**config.mk**
```make
export PLATFORM = ihp-sg13g2
export DESIGN_NAME = cache_fill_ctrl
export DESIGN_NICKNAME = d
export VERILOG_FILES = /design/src/rtl/cache_fill_ctrl.sv
export SDC_FILE = /design/constraint.sdc
export NUM_CORES = 1
export LEC_CHECK = 0
export BUFFER_PORTS_ARGS = -buffer_cell sg13g2_buf_1
export CORE_MARGIN = 25
export CORE_UTILIZATION = 38
export DETAILED_ROUTE_END_ITERATION = 16
export HOLD_SLACK_MARGIN = 0.15
export PLACE_DENSITY = 0.89
export SLEW_MARGIN = 0
export SYNTH_ARGS = -nofsm -noshare
export SYNTH_HDL_FRONTEND = slang
export SYNTH_SLANG_ARGS = --single-unit
```
**constraint.sdc**
```tcl
create_clock -name clk -period 0.9 [get_ports clk]
set_clock_uncertainty 0.15 [all_clocks]
set_input_delay 0.18 -clock clk [delete_from_list [all_inputs] [get_ports clk]]
set_output_delay 0.18 -clock clk [all_outputs]
set_load 0.01 [all_outputs]
```
**src/rtl/cache_fill_ctrl.sv**
```systemverilog
// Purpose: L1 miss handler; fetches an 8-word block from main memory into the I- or D-cache that missed (D first).
// Latency: miss seen in IDLE at cycle 0 -> requests cycles 1..8, returns 5..12, tag write cycle 12, release cycle 13.
// Backpressure: none on memory (fixed-latency, in-order returns); requesting stages are stalled via i_busy/d_busy.
module cache_fill_ctrl #(
    parameter int BLK_WORDS = 8,
    parameter int ADDR_W    = 16,
    localparam int OFF_W    = $clog2(BLK_WORDS),
    localparam int CNT_W    = OFF_W + 1,
    localparam int BLK_W    = ADDR_W - OFF_W - 1,
    localparam int DATA_W   = 16
) (
    input  logic              clk,
    input  logic              rst_n,
    input  logic              i_miss,
    input  logic [ADDR_W-1:0] i_miss_addr,
    input  logic              d_miss,
    input  logic [ADDR_W-1:0] d_miss_addr,
    output logic              mem_rd_en,
    output logic [ADDR_W-1:0] mem_addr,
    input  logic              mem_valid,
    input  logic [DATA_W-1:0] mem_data,
    output logic              i_busy,
    output logic              d_busy,
    output logic [DATA_W-1:0] fill_data,
    output logic [OFF_W-1:0]  fill_word,
    output logic [BLK_W-1:0]  fill_blk,
    output logic              i_data_we,
    output logic              d_data_we,
    output logic              i_tag_we,
    output logic              d_tag_we
);

    typedef enum logic {S_IDLE, S_FILL} state_t;

    state_t             r_state;
    state_t             w_next_state;
    logic               r_owner;        // 0 = I-cache, 1 = D-cache
    logic [BLK_W-1:0]   r_blk_addr;
    logic [CNT_W-1:0]   r_req_cnt;
    logic [CNT_W-1:0]   r_rcv_cnt;

    logic               w_start;        // latch a new miss this cycle
    logic               w_start_d;      // the latched miss belongs to the D-cache
    logic               w_rd_en;
    logic               w_ret;          // accepted return word
    logic               w_last;         // final word of the block
    logic               w_fill;

    // Byte-offset bits of the miss addresses do not matter for a block fill.
    logic               w_unused;
    assign w_unused = ^{i_miss_addr[OFF_W:0], d_miss_addr[OFF_W:0]};

    assign w_fill = (r_state == S_FILL);

    // State register; reset abandons any fill in progress.
    always_ff @(posedge clk or negedge rst_n) begin
        if (!rst_n) begin
            r_state <= S_IDLE;
        end else begin
            r_state <= w_next_state;
        end
    end

    // Next-state and strobe decode; D-side miss wins when both are pending.
    always_comb begin
        w_next_state = r_state;
        w_start      = 1'b0;
        w_start_d    = 1'b0;
        w_rd_en      = 1'b0;
        w_ret        = 1'b0;
        w_last       = 1'b0;
        case (r_state)
            S_IDLE: begin
                if (d_miss) begin
                    w_start      = 1'b1;
                    w_start_d    = 1'b1;
                    w_next_state = S_FILL;
                end else if (i_miss) begin
                    w_start      = 1'b1;
                    w_next_state = S_FILL;
                end
            end
            S_FILL: begin
                w_rd_en = (r_req_cnt < CNT_W'(BLK_WORDS));
                w_ret   = mem_valid && (r_rcv_cnt < CNT_W'(BLK_WORDS));
                w_last  = w_ret && (r_rcv_cnt == CNT_W'(BLK_WORDS - 1));
                if (w_last) begin
                    w_next_state = S_IDLE;
                end
            end
            default: w_next_state = S_IDLE;
        endcase
    end

    // Latch owner and block address at fill start; step request/return counters during the fill.
    always_ff @(posedge clk or negedge rst_n) begin
        if (!rst_n) begin
            r_owner    <= 1'b0;
            r_blk_addr <= '0;
            r_req_cnt  <= '0;
            r_rcv_cnt  <= '0;
        end else if (w_start) begin
            r_owner    <= w_start_d;
            r_blk_addr <= w_start_d ? d_miss_addr[ADDR_W-1:OFF_W+1]
                                    : i_miss_addr[ADDR_W-1:OFF_W+1];
            r_req_cnt  <= '0;
            r_rcv_cnt  <= '0;
        end else begin
            if (w_rd_en) begin
                r_req_cnt <= r_req_cnt + CNT_W'(1);
            end
            if (w_ret) begin
                r_rcv_cnt <= r_rcv_cnt + CNT_W'(1);
            end
        end
    end

    assign mem_rd_en = w_rd_en;
    assign mem_addr  = {r_blk_addr, r_req_cnt[OFF_W-1:0], 1'b0};

    assign fill_data = mem_data;
    assign fill_word = r_rcv_cnt[OFF_W-1:0];
    assign fill_blk  = r_blk_addr;

    assign i_data_we = w_ret  & ~r_owner;
    assign d_data_we = w_ret  &  r_owner;
    assign i_tag_we  = w_last & ~r_owner;
    assign d_tag_we  = w_last &  r_owner;

    // Stall is combinational so the pipeline freezes in the miss cycle itself.
    assign i_busy = i_miss | (w_fill & ~r_owner);
    assign d_busy = d_miss | (w_fill &  r_owner);

endmodule

```
==> results of run 1 <==
power groups by stage:
stage / logic, mW / clock network [mW] / registers [mW]
6_report: 1.84 / 0.441 / 2.06
4_1_cts: 1.69 / 0.456 / 2.04
2_1_floorplan: 0.783 / 0 / 2.07
3_3_place_gp: 1.24 / 0 / 2.03
3_5_place_dp: 1.29 / 0 / 2.04
5_1_grt: 2.02 / 0.494 / 2.10
routing by layer:
layer | up-vias | share of wire (%) | track usage, %
Metal1 | 707 | - | -
Metal2 | 641 | 56 | 15.9
Metal3 | 51 | 41 | 8.37
Metal4 | 0 | 3.1 | 0.0871
Metal5 | - | 0 | 0
synth_stat cells, drive strengths merged:
cell type,count,area share [%]
a21o,2,1.1
a21oi,7,3.1
a22oi,24,12
buf,42,16
dfrbpq,22,48
inv,7,1.7
nand2,3,0.97
nand2b,1,0.65
nand3,1,0.40
nand3b,1,0.57
nand4,1,0.49
nor2,9,2.9
nor2b,2,1.1
o21ai,20,8.1
or2,2,0.89
or3,3,1.7
tielo,1,0.32
xnor2,1,0.65
layout by cell type (no fill, tap or decap), drive strengths merged:
master	n
or3	3
buf	115
dfrbpq	22
nor2b	2
a21oi	7
nand3b	1
nand2b	1
nor2	9
a21o	2
nand4	1
tielo	1
xnor2	1
inv	9
a22oi	24
nand2	3
nand3	1
o21ai	20
or2	2
dlygate4sd3	24
per-stage QoR:
step                TNS (ns)  cells  hold slack [ns]  utilization, %
floorplan            -0.0702    149            0.112               -
global placement      -0.741    201            0.132            48.0
detailed placement     -1.33    201            0.150            48.0
CTS                    -3.36    249            0.160            62.5
global route           -6.26    248            0.181            63.9
finish                 -4.54    248            0.154            63.9
state kept, by name, summed over array words and instances (netlist names):
signal and cells:
r_owner 1, r_state 1, fill_blk 12, r_req_cnt 4, r_rcv_cnt 4
path summary, 6_finish.rpt:
path	depth (start not counted)	from	end	slack (ns)
worst max-delay path	4	r_rcv_cnt[0]	d_tag_we	-0.26
worst min-delay path	1	r_req_cnt[3]	r_req_cnt[3]	0.15
worst max register to register	7	r_state	fill_blk[10]	-0.22
worst min register to register	1	r_req_cnt[3]	r_req_cnt[3]	0.15
max in group asynchronous	2	rst_n	fill_blk[6]	0.23
min in group asynchronous	1	rst_n	r_rcv_cnt[1]	0.24
repair_timing:
item,in CTS,in global routing
setup buffers,17,4
hold buffers,24,0
hold endpoints to repair,12,0
cloned,0,0
pin swaps,8,6
resized for setup,39,22
endpoints found under the setup margin,29,40
logic make-up after synthesis:
kind of cell / after synthesis
AO/OA/AOI/OAI: 53
buffers and inverters: 49
AND/OR/NAND/NOR: 23
flip-flops: 22
XOR/XNOR: 1
other: 1
final cells by class:
type                            instances  area [um^2]
Clock inverter                          2         10.9
Sequential cell                        22         1090
Tie cell                                1         7.26
Clock buffer                            6         79.8
Timing Repair Buffer                  133         1470
Inverter                                7         45.4
Multi-Input combinational cell         77          800
Fill cell                             291         1980
==> results_dict.tcl, run 1 <==
set metrics [dict create \
    drt-initial-drc-count 90 \
    comb_power_share_pct 42.4 \
    clk_pin_slew_ns 0.04 \
    metal4WireLength_um 207 \
    p_seq_share_pct 47.5 \
    fin_nets 300 \
    synth_mux_area_share_pct 0 \
    p_per_area_nw_per_um2 1240 \
    fin_crit_ns 1.16 \
    grt_first_pass_wirelength_um 10300 \
    hold_viol_final 0 \
    h-tree-depth 2 \
    core_region_area_um2 5480 \
    path_class "register to output port" \
    yosysSeqAreaShare_pct 48.1 \
    cts.sinks 22 \
    ys_types 23 \
    pin_count 107 \
    cts_root_buf "buf_4" \
    start_util_pct 40.9 \
    fp.dieH_um 127 \
    overflow 0 \
    vias_per_cell 5.64 \
    stdcell_area_um2 3500 \
    p_total_mw 4.33 \
    worstSetupStartpointType "register" \
    wirelength_um 6690 \
    syn_nets 202 \
    hp-class "register to register" \
    die-width_um 127 \
    worstPathMaxFanout 3 \
    crit_buf_inv 1 \
    wl_metal2_um 3730 \
    cts_tree "done" \
    place_ws_ns -0.118 \
    synth-seq-cells 22 \
    tap_cells 0 \
    dpl.hpwl_um 4880 \
    rsz0062_at_grt "yes" \
    placed_area_um2 2630 \
    p_int_mw 3.08 \
    end_kind "output port" \
    numCtsBuffers 5 \
    drtAntennaViolNets 0 \
    power_frac_clock_pct 10.2 \
    critical-path-top-delay-family "simple AND/OR/NAND/NOR gates" \
    p_switching_mw 1.26 \
    yosys.area_share.simple_pct 9.71 \
    area_growth_pct 56.1 \
    drc 0 \
    grt.total_usage_pct 5.87 \
    cp.arrival_ns 0.83 \
    slowest_delay_ns 0.20 \
    violations "negative setup slack" \
    yosysWarnings 1 \
    grt_max_degree 9 \
    path_cells "nand3_1 > or2_2 > nor2_2 > buf_2" \
    synthesis.area_um2 2240 \
    drive_above_1_share_pct 25.0 \
    timing.fmax_ghz 0.864 \
    fin_crit_sh_pct 129 \
    wl_metal3_um 2750 \
    peakVddDrop_mv 10.4 \
    num_antenna_cells 0 \
    synth_area_per_cell_um2 15.1 \
    drv_cap 0 \
    swShare_pct 29.0 \
    routabilityCongestion 0.559 \
    drt-wirelength-per-cell_um 27.0 \
    maxSlewHeadroom_pct 89.2 \
    io_buffer_count 65 \
    slew_violations 0 \
    worst_pin_slew_ns 0.271 \
    grt_pass1_vias 1439 \
    clk_latency_ns 0.19 \
    rows 19 \
    synth_xor_area_share_pct 0.648 \
    layout_setup_ws_ns -0.258 \
    synth_comb_area_leader "compound AO/OA/AOI/OAI gates" \
    antenna_found_initial 0 \
    die-area_um2 16100 \
    drv_fanout 0 \
    setup_viol 29 \
    cts_buffer_depth 2 \
    via_count 1399 \
    p_leak_nw 155 \
    syn_inst 149 \
    outcome "finished, violations left" \
    crit_path_top_delay_cell "dfrbpq_1" \
    critical_path_required_ns 0.57 \
    first_pass_iters 4 \
    synth_compound_area_share_pct 23.9 \
]
Power figures use the tool's default switching activity.
==> run 2, diff against run 1 <==
Settings changed: ABC_AREA set to 1, CORE_UTILIZATION 38 to 39.
==> run 2 against run 1 <==
  * The flow still finishes with violations (negative setup slack)
  * Global-route usage decreased by 0.46 points
  * Core utilization decreased by 4.1 points
  * Wire length decreased by 3.8%
  * Die area increased by 2.5%
  * Largest power group unchanged
==> results_dict.tcl, run 2 <==
set metrics [dict create \
    outcome "finished, violations left" \
    violations "negative setup slack" \
    drt-wirelength-per-cell_um 24.2 \
    syn_inst 174 \
    timing.fmax_ghz 0.854 \
    hold_viol_final 0 \
    p_per_area_nw_per_um2 1280 \
    fin_worst_hold_slack_ns 0.123 \
    routabilityCongestion 0.506 \
    dpl.hpwl_um 4990 \
    fin_nets 318 \
    cts_root_buf "buf_4" \
    largest_reg_flops 12 \
    wirelength_um 6430 \
    synth-seq-cells 22 \
    io_buffer_count 65 \
    vias_per_cell 4.79 \
    synth_commonest_cells "buf_1, nand2_1, dfrbpq_1, nor2_1, o21ai_1" \
    yosys.area.top_type "dfrbpq_1" \
    setup_viol 29 \
    antenna_found_initial 0 \
    num_antenna_cells 0 \
    fin_crit_ns 1.17 \
    via_count 1273 \
    yosys.cell_count.top_type "buf_1" \
    pin_count 107 \
    fin_crit_sh_pct 130 \
    drtAntennaViolNets 0 \
    yosysWarnings 1 \
    p_leak_nw 180 \
    grt_max_degree 9 \
    h-tree-depth 2 \
    ys_types 22 \
    worst_pin_slew_ns 0.242 \
    maxSlewHeadroom_pct 90.4 \
    first_pass_iters 4 \
    syn_nets 227 \
    worstPathMaxFanout 3 \
    peakVddDrop_mv 9.76 \
    core_region_area_um2 5880 \
    timing.setup.tns_ns -4.20 \
    critical_path_required_ns 0.57 \
    layout_setup_ws_ns -0.271 \
    overflow 0 \
    grt.total_usage_pct 5.42 \
    die-width_um 128 \
    seq_area_um2 1080 \
    clk_pin_slew_ns 0.04 \
    yosysSeqAreaShare_pct 44.9 \
    hp-class "primary input to register" \
    path_class "register to output port" \
    start_util_pct 40.8 \
    final_common_cell "buf_1" \
    worstSetupStartpointType "register" \
    grt_pass1_vias 1271 \
    cp.arrival_ns 0.84 \
    synth_area_leaders "dfrbpq_1, buf_1, nand2_1" \
    place_ws_ns -0.184 \
    slew_violations 0 \
    cts.sinks 22 \
    grt_first_pass_wirelength_um 9480 \
    fp.dieH_um 128 \
    rsz0062_at_grt "yes" \
    rows 20 \
    final_cell_mix "buf_1, dlygate4sd3_1, nand2_1" \
    numCtsBuffers 5 \
    drt-initial-drc-count 41 \
    fill_cells 303 \
    multi_input_area_um2 938 \
    synth.top_cell.area_share_pct 44.9 \
    end_kind "output port" \
    synth_area_per_cell_um2 13.8 \
    cts_buffer_depth 2 \
    clk_latency_ns 0.19 \
    synthFlopType "dfrbpq_1" \
    r2r_setup_slack_ns -0.18 \
    tap_cells 0 \
    holdBufCountCts 23 \
    drc 0 \
    synthesis.area_um2 2400 \
    area_growth_pct 46.4 \
    drv_fanout 0 \
    drive_above_1_share_pct 24.1 \
    die-area_um2 16500 \
    cts_tree "done" \
    drv_cap 0 \
]
==> run 2: changes by cell type after synthesis, sizes merged, moves of 2 or more <==
| cell | change |
|---|---|
| nand2b | +13 |
| a21oi | -5 |
| buf | -2 |
| inv | +3 |
| nand3 | +2 |
| a22oi | -24 |
| nor2 | +13 |
| nor3 | +3 |
| or2 | -2 |
| nand2 | +32 |
| o21ai | -5 |
| or3 | -3 |
==> run 2: through the flow <==
stage	utilization, %	instance area, um^2	total power, mW	instances
after global placement	47.9	2810	3.68	224
after floorplan	-	2410	3.15	174
after CTS	58.6	3450	4.45	262
after detailed placement	47.9	2810	3.74	224
after global routing	59.8	3510	4.82	266
final	59.8	3510	4.51	266
==> run 2: where the power goes <==
group          total (mW)  internal, mW  switching [mW]
combinational        1.91         0.939           0.971
clock               0.438         0.224           0.214
sequential           2.17          1.98           0.187
==> run 2: final cells by class <==
type | count | area share, %
Tie cell | 1 | 0.207
Clock inverter | 2 | 0.310
Timing Repair Buffer | 124 | 37.8
Sequential cell | 22 | 30.8
Clock buffer | 6 | 2.27
Multi-Input combinational cell | 101 | 26.7
Inverter | 10 | 1.91
==> run 2: worst paths after layout <==
| path | from | end | cells after the start |
|---|---|---|---|
| min reg2reg | fill_blk[3] | fill_blk[3] | 2 |
| min | i_miss_addr[9] | fill_blk[5] | 4 |
| min in group asynchronous | rst_n | fill_blk[6] | 1 |
| max in group asynchronous | rst_n | r_rcv_cnt[1] | 2 |
| max | r_rcv_cnt[3] | i_tag_we | 6 |
| max reg2reg | r_state | r_rcv_cnt[3] | 8 |
==> run 2: kinds of logic after synthesis <==
group	share of synthesized area, %
buffers and inverters	17.0
and+or+nand+nor	29.7
other	0.303
DFF	44.9
AOI/OAI and AO/OA	8.02
==> run 2: what timing repair did <==
| action | CTS | global route |
|---|---|---|
| gates cloned | 0 | 0 |
| gates resized for setup | 29 | 11 |
| setup endpoints to repair | 27 | 32 |
| setup buffers | 8 | 6 |
| pin swaps | 4 | 2 |
| hold endpoints to repair | 12 | 1 |
==> run 2: worst max-delay path, cell delays in order, from the launching register on <==
cell and delay, ns:
dfrbpq_1 0.18, inv_1 0.03, nor2b_2 0.10, nand3_1 0.09, buf_4 0.10, nor2_2 0.06, buf_2 0.09
==> run 2: routing by layer <==
layer   global-route usage (%)  share of wire [%]  routed length, um  vias to the layer above
Metal4                       0               0.72                 46                        0
Metal5                       0                  0                  0                        -
Metal2                    15.3                 63               4030                      546
Metal1                       -                  -                  -                      709
Metal3                    7.33                 37               2350                       18
